[config.mk]
export PLATFORM = ihp-sg13g2
export DESIGN_NAME = pwm_capture
export DESIGN_NICKNAME = d
export VERILOG_FILES = /design/src/rtl/pwm_pkg.sv /design/src/rtl/pwm_in_sync.sv /design/src/rtl/pwm_capture.sv
export SDC_FILE = /design/constraint.sdc
export NUM_CORES = 1
export LEC_CHECK = 0
export BUFFER_PORTS_ARGS = -buffer_cell sg13g2_buf_4
export CORE_MARGIN = 25
export CORE_UTILIZATION = 25
export DETAILED_ROUTE_END_ITERATION = 10
export PLACE_DENSITY_LB_ADDON = 0.12
export SLEW_MARGIN = 30
export SYNTH_ARGS = -nofsm -noshare
export SYNTH_HDL_FRONTEND = slang
export SYNTH_SLANG_ARGS = --single-unit
[constraint.sdc]
create_clock -name clk -period 1.62 [get_ports clk]
set_input_delay 0.162 -clock clk [delete_from_list [all_inputs] [get_ports clk]]
set_output_delay 0.162 -clock clk [all_outputs]
set_load 0.005 [all_outputs]
[src/rtl/pwm_pkg.sv]
// Shared definitions for PWM receive-side blocks: capture FSM states,
// counter sizing and the default stuck-level timeout.
package pwm_pkg;

    typedef enum logic [1:0] {
        IDLE  = 2'd0,
        ARM   = 2'd1,
        MEAS  = 2'd2,
        STUCK = 2'd3
    } pwm_state_e;

    // Counters carry two bits above the duty resolution so that the timeout
    // (twice the nominal period) is representable.
    localparam int CNT_EXTRA_W = 2;

    function automatic int pwm_cnt_width(input int width);
        return width + CNT_EXTRA_W;
    endfunction

    function automatic int pwm_timeout_default(input int width);
        return 2 ** (width + 1);
    endfunction

endpackage

[src/rtl/pwm_in_sync.sv]
// Brings an asynchronous PWM input into the clock domain and flags rising edges.
// With PWM_CAPTURE_GLITCH_FILTER_EN defined, a 3-sample majority filter follows the synchronizer.
module pwm_in_sync (
    input  logic clk,
    input  logic rst,
    input  logic pwm_i,
    output logic level_o,
    output logic rise_o
);

    logic meta_q;
    logic sync_q;
    logic dly_q;
    logic level;

    always_ff @(posedge clk or posedge rst) begin
        if (rst) begin
            meta_q <= 1'b0;
            sync_q <= 1'b0;
        end else begin
            meta_q <= pwm_i;
            sync_q <= meta_q;
        end
    end

`ifdef PWM_CAPTURE_GLITCH_FILTER_EN
    // Majority of the current and two previous synced samples: a lone
    // one-cycle pulse never wins, longer pulses pass one cycle later.
    logic [1:0] hist_q;

    always_ff @(posedge clk or posedge rst) begin
        if (rst) begin
            hist_q <= 2'b00;
        end else begin
            hist_q <= {hist_q[0], sync_q};
        end
    end

    assign level = (sync_q & hist_q[0]) | (sync_q & hist_q[1]) | (hist_q[0] & hist_q[1]);
`else
    assign level = sync_q;
`endif

    always_ff @(posedge clk or posedge rst) begin
        if (rst) begin
            dly_q <= 1'b0;
        end else begin
            dly_q <= level;
        end
    end

    assign level_o = level;
    assign rise_o  = level & ~dly_q;

endmodule

[src/rtl/pwm_capture.sv]
// Measures duty (high time) and period of a PWM input, reporting once per period;
// edge-free inputs are reported by timeout. Optional PWM_CAPTURE_GLITCH_FILTER_EN adds input filtering.
module pwm_capture
    import pwm_pkg::*;
#(
    parameter int WIDTH   = 8,
    parameter int TIMEOUT = pwm_timeout_default(WIDTH)
) (
    input  logic                     clk,
    input  logic                     rst,
    input  logic                     enable,
    input  logic                     pwm_in,
    output logic [WIDTH-1:0]         duty,
    output logic [WIDTH+CNT_EXTRA_W-1:0] period,
    output logic                     valid,
    output logic                     stuck
);

    localparam int            CW       = pwm_cnt_width(WIDTH);
    localparam logic [CW-1:0] TMO      = CW'(TIMEOUT);
    localparam logic [CW-1:0] HIGH_MAX = '1;
    localparam logic [CW-1:0] CNT_ONE  = CW'(1);

    pwm_state_e    state_q, state_d;
    logic [CW-1:0] period_cnt_q, period_cnt_d;
    logic [CW-1:0] high_cnt_q, high_cnt_d;
    logic [WIDTH-1:0] duty_q, duty_d;
    logic [CW-1:0] period_q, period_d;
    logic          valid_q, valid_d;
    logic          stuck_q, stuck_d;
    logic          level;
    logic          rise;
    logic          timeout;

    pwm_in_sync u_sync (
        .clk     (clk),
        .rst     (rst),
        .pwm_i   (pwm_in),
        .level_o (level),
        .rise_o  (rise)
    );

    function automatic logic [CW-1:0] inc_sat(input logic [CW-1:0] c, input logic [CW-1:0] lim);
        return (c >= lim) ? lim : c + 1'b1;
    endfunction

    function automatic logic [WIDTH-1:0] sat_duty(input logic [CW-1:0] c);
        return (c > CW'({WIDTH{1'b1}})) ? {WIDTH{1'b1}} : c[WIDTH-1:0];
    endfunction

    assign timeout = (period_cnt_q == TMO);

    always_comb begin
        state_d      = state_q;
        period_cnt_d = period_cnt_q;
        high_cnt_d   = high_cnt_q;
        duty_d       = duty_q;
        period_d     = period_q;
        stuck_d      = stuck_q;
        valid_d      = 1'b0;

        if (!enable) begin
            state_d      = IDLE;
            period_cnt_d = '0;
            high_cnt_d   = '0;
        end else begin
            case (state_q)
                IDLE: begin
                    period_cnt_d = '0;
                    high_cnt_d   = '0;
                    state_d      = ARM;
                end
                ARM, MEAS: begin
                    if (rise) begin
                        if (state_q == MEAS) begin
                            valid_d  = 1'b1;
                            stuck_d  = 1'b0;
                            period_d = period_cnt_q;
                            duty_d   = sat_duty(high_cnt_q);
                        end
                        // The rise cycle is the first high cycle of the new period.
                        period_cnt_d = CNT_ONE;
                        high_cnt_d   = CNT_ONE;
                        state_d      = MEAS;
                    end else if (timeout) begin
                        valid_d  = 1'b1;
                        stuck_d  = 1'b1;
                        period_d = '0;
                        duty_d   = level ? {WIDTH{1'b1}} : '0;
                        state_d  = STUCK;
                    end else begin
                        period_cnt_d = inc_sat(period_cnt_q, TMO);
                        if (state_q == MEAS && level) begin
                            high_cnt_d = inc_sat(high_cnt_q, HIGH_MAX);
                        end
                    end
                end
                STUCK: begin
                    if (rise) begin
                        period_cnt_d = CNT_ONE;
                        high_cnt_d   = CNT_ONE;
                        state_d      = MEAS;
                    end
                end
                default: state_d = IDLE;
            endcase
        end
    end

    always_ff @(posedge clk or posedge rst) begin
        if (rst) begin
            state_q      <= IDLE;
            period_cnt_q <= '0;
            high_cnt_q   <= '0;
            duty_q       <= '0;
            period_q     <= '0;
            valid_q      <= 1'b0;
            stuck_q      <= 1'b0;
        end else begin
            state_q      <= state_d;
            period_cnt_q <= period_cnt_d;
            high_cnt_q   <= high_cnt_d;
            duty_q       <= duty_d;
            period_q     <= period_d;
            valid_q      <= valid_d;
            stuck_q      <= stuck_d;
        end
    end

    assign duty   = duty_q;
    assign period = period_q;
    assign valid  = valid_q;
    assign stuck  = stuck_q;

endmodule

==> impl_summary.md <==
Yosys
The number of nets produced by synthesis is roughly 250. The count of cell types in the netlist is 35. In this run the mean area of a mapped cell was around 17 µm².

The count of mapped cells out of synthesis is 242. Sequential elements use 52.55% of the synthesized area. Synthesis inferred 45 register bits.

The yosys synthesis warning count is 1. The post-synthesis cell type with the largest combined area is sg13g2_dfrbpq_1. The mapped netlist covers 4195 µm².

The portion of synthesized cell area occupied by the leading cell type is 52.55%. In the post-synthesis netlist, the biggest area contributors are sg13g2_dfrbpq_1, sg13g2_o21ai_1, sg13g2_a21o_1, sg13g2_a21oi_1, sg13g2_nor2_1.

Finish
For this run, the post-layout net count is 293. The antenna diode instance count is 0. The finished layout holds 290 standard cells, fillers aside. The area overhead of the layout relative to synthesis is 11.68%. The layout filler cell count is about 1100. Cells with a size suffix above 1 make up roughly 15% of the layout. The post-route core utilization is between 20% and 30%.

Clock network
At the later pin of the worst-skew pair, clock insertion delay measures 0.24 ns. TritonCTS built the clock tree. The clock passes through at most 2 buffers. CTS saw 45 sinks.

The count of cells resized by post-cts repair is 0. After clock tree synthesis, the flow added hold-fix buffers numbering 1. The clock tree root driver cell is sg13g2_buf_4. The clock slew at the register clock pins of the worst setup and hold paths is 0.05 ns.

The CTS buffer count is 9. The post-CTS repair timing setup buffer count is 0. The total number of H-tree levels is 3.

Placed design
The number of instances in the placed design is 277. At the end of routability-driven placement, the weighted congestion stood at between 0.4 and 0.5. The number of I/O port buffers is 23. Detailed placement finished with a half-perimeter wire length of between 5000 and 6000 µm. The post-placement setup slack is 0.2929 ns.

Detailed routing
The remaining number of nets flagged by the antenna check after routing is 0. The routed length on Metal2 is 3713 µm. After detailed routing, the number of remaining DRC violations is 0. After the first detailed-routing iteration, the DRC count stood at 68. The routed design uses ~87 µm of Metal4 wire.

For this run, the detailed router's first-pass iteration total came to 4. The routed layout has 1767 vias. Using the TritonRoute via totals, the vias-per-cell ratio works out to 6.093. The wire length per cell is between 20 and 30 µm. The final routed wirelength across all metal layers is ~7600 µm.

Wire segments on Metal3 add up to 3770 µm in the final route.

Critical path
The critical path data arrival time is 1.43 ns. The data required time at the worst endpoint is 1.72 ns. The biggest cell delay along the critical path is 0.25 ns.

The cell with the biggest individual delay on the critical path is sg13g2_nor2_1. The category of the worst setup path launch point is a register. The largest fanout on the critical path is 7. Traced cell by cell, the critical path runs through nor2b_1 -> nand4_1 -> nor2_1 -> buf_2 -> a21oi_1 -> o21ai_1. The cell class contributing the biggest share of worst-path delay is simple AND/OR/NAND/NOR gates. The worst setup path is of the register to register kind.

The worst setup path is captured at a register. The worst path buffer plus inverter count is 1.

Die
In this run the core area contains 33 standard-cell rows. The die boundary height is around 180 µm. The number of tapcells is 0. The die outline area is 32230 µm². After floorplanning, the core was sized to cover roughly 16000 µm². The starting density of the core is a little over a quarter. The x dimension of the die is 179.5 µm. The number of I/O pins is 24.

Timing
The number of slew-limit violations in the final report was 0. The count of endpoints failing setup in the final report is 0. The setup TNS after final layout is 0 ns. On the final layout, the worst hold slack is 0.1398 ns. Setup repair after global routing left no endpoint under its margin. Static timing analysis puts the maximum clock frequency at between 700 and 800 MHz. The max-fanout violation count is 0. The count of endpoints failing hold in the final timing report is 0. The pin slew with the least headroom to its limit is between 0.3 and 0.4 ns.

The final setup skew is approximately 0.0098 ns. After layout, the worst setup slack is 0.2935 ns. The worst max-slew margin expressed relative to the limit is between 80% and 90%. The final critical path takes up roughly four fifths of the cycle.

The worst path needs 1.326 ns of the cycle, external delays included.

Power and ir drop
The internal cell power is 1886 µW. The fraction of power spent switching nets is 16.30%. The worst vdd rail ir drop is 0.003113 V. The power density over the cells is 481.1 nW/µm². In this run, flip-flops and latches consume 71.1% of the power. Per report_power, the clock group accounts for between 20% and 30% of the total. Combinational logic burns 7.8% of the power.

The total net switching power is 367.4 µW. For this design the static power due to leakage is 0.7275 µW.

Global routing
The via count of the first global-routing pass came to 1971. The initial antenna violation count is 0. The leftover overflow at the end of global routing is 0. The aggregate global-route resource usage is 3.506%. Entering global routing, the biggest net connects 9 pins.

The first global-routing pass estimated 12460 µm of wire.

Run status
The flow ran to the end, and the final reports show no timing, DRC or antenna violations.

Job
Across the run, the number of max-cap violations was 0.

Min path
The worst min-delay path class is input port to register.
## power by group through the flow
stage               logic (µW)  registers (µW)  clock network, µW
finish                     176            1600                476
CTS                        183            1600                498
global placement           182            1620                  0
floorplan                  100            1620                  0
detailed placement         181            1620                  0
global route               199            1610                542
## tightest hold or removal path, stage by stage
cell	delay [ns]
sg13g2_buf_4	0.07
sg13g2_nand4_1	0.04
sg13g2_a22oi_1	0.06
## worst paths after layout
check / start / endpoint / slack (ns) / cells past startpoint
max in group asynchronous: rst / high_cnt_q[4] / 0.92 / 4
max reg2reg: state_q[1] / high_cnt_q[4] / 0.29 / 6
min: enable / stuck / 0.14 / 3
min reg2reg: u_sync.meta_q / u_sync.level_o / 0.20 / 0
max: state_q[1] / high_cnt_q[4] / 0.29 / 6
min in group asynchronous: rst / valid / 0.15 / 2
## sequential cells by signal, indices dropped and copies added, names as in the netlist
| register | count |
|---|---|
| period | 10 |
| u_sync.dly_q | 1 |
| period_cnt_q | 10 |
| stuck | 1 |
| valid | 1 |
| state_q | 2 |
| u_sync.level_o | 1 |
| u_sync.meta_q | 1 |
| high_cnt_q | 10 |
| duty | 8 |
## Yosys cell counts (all sizes together)
master  instances
a221oi          1
nand2          13
nand2b          2
inv            22
nand3          12
and3            2
a22oi           1
buf            11
or4             1
nor2           17
a21o           12
o21ai          29
nor4            4
or2             4
nand4           8
and2           10
xnor2           1
dfrbpq         45
nor2b           6
nand3b          1
nor3            9
xor2            3
and4            1
a21oi          17
or3             1
mux2            9
## through the flow
step	instance area, µm²	total power [µW]
floorplan	4195	1715
global placement	4521	1807
detailed placement	4521	1805
CTS	4685	2284
global route	4685	2348
finish	4685	2254
## layout by cell type, fill, tap and decap left out
| cell type | n |
|---|---|
| sg13g2_nor2_1 | 17 |
| sg13g2_inv_1 | 25 |
| sg13g2_or4_1 | 1 |
| sg13g2_buf_2 | 1 |
| sg13g2_a21oi_2 | 2 |
| sg13g2_a22oi_1 | 1 |
| sg13g2_nand4_1 | 8 |
| sg13g2_and2_1 | 10 |
| sg13g2_buf_4 | 32 |
| sg13g2_nor3_2 | 1 |
| sg13g2_o21ai_1 | 29 |
| sg13g2_or3_1 | 1 |
| sg13g2_a221oi_1 | 1 |
| sg13g2_nor4_1 | 1 |
| sg13g2_and3_1 | 2 |
| sg13g2_nand2_2 | 1 |
| sg13g2_and4_1 | 1 |
| sg13g2_mux2_1 | 6 |
| sg13g2_a21o_1 | 12 |
| sg13g2_dfrbpq_1 | 45 |
| sg13g2_xor2_1 | 3 |
| sg13g2_nand3_1 | 12 |
| sg13g2_nor4_2 | 3 |
| sg13g2_dlygate4sd3_1 | 1 |
| sg13g2_nand2b_1 | 2 |
| sg13g2_nor2b_1 | 6 |
| sg13g2_or2_1 | 4 |
| sg13g2_buf_1 | 22 |
| sg13g2_nand3b_1 | 1 |
| sg13g2_nand2_1 | 12 |
| sg13g2_xnor2_1 | 1 |
| sg13g2_mux2_2 | 3 |
| sg13g2_a21oi_1 | 15 |
| sg13g2_nor3_1 | 8 |
## area by class of cell
cell class	instances	area, µm²	share of cell area, %
Sequential cell	45	2205	47.06
Timing Repair Buffer	47	518.9	11.08
Multi-Input combinational cell	164	1695	36.17
Clock inverter	3	16.33	0.3486
Inverter	22	119.8	2.556
Clock buffer	9	130.6	2.789
## metal layers
layer | share of wire, % | GRT usage (%) | up-vias
Metal1 | - | - | 962
Metal3 | 50 | 6.192 | 18
Metal5 | 0 | 0 | -
Metal4 | 1.1 | 0 | 0
Metal2 | 49 | 8.012 | 787
## cells by family (layout without fill, tap and decap cells)
family	count (synthesis)	after routing	synth area share [%]
compound gates	60	60	14.45
xor+xnor	4	4	1.384
buf+inv	33	81	7.050
flops	45	45	52.55
mux	9	9	4.023
simple gates	91	91	20.55
Power figures use the tool's default switching activity.
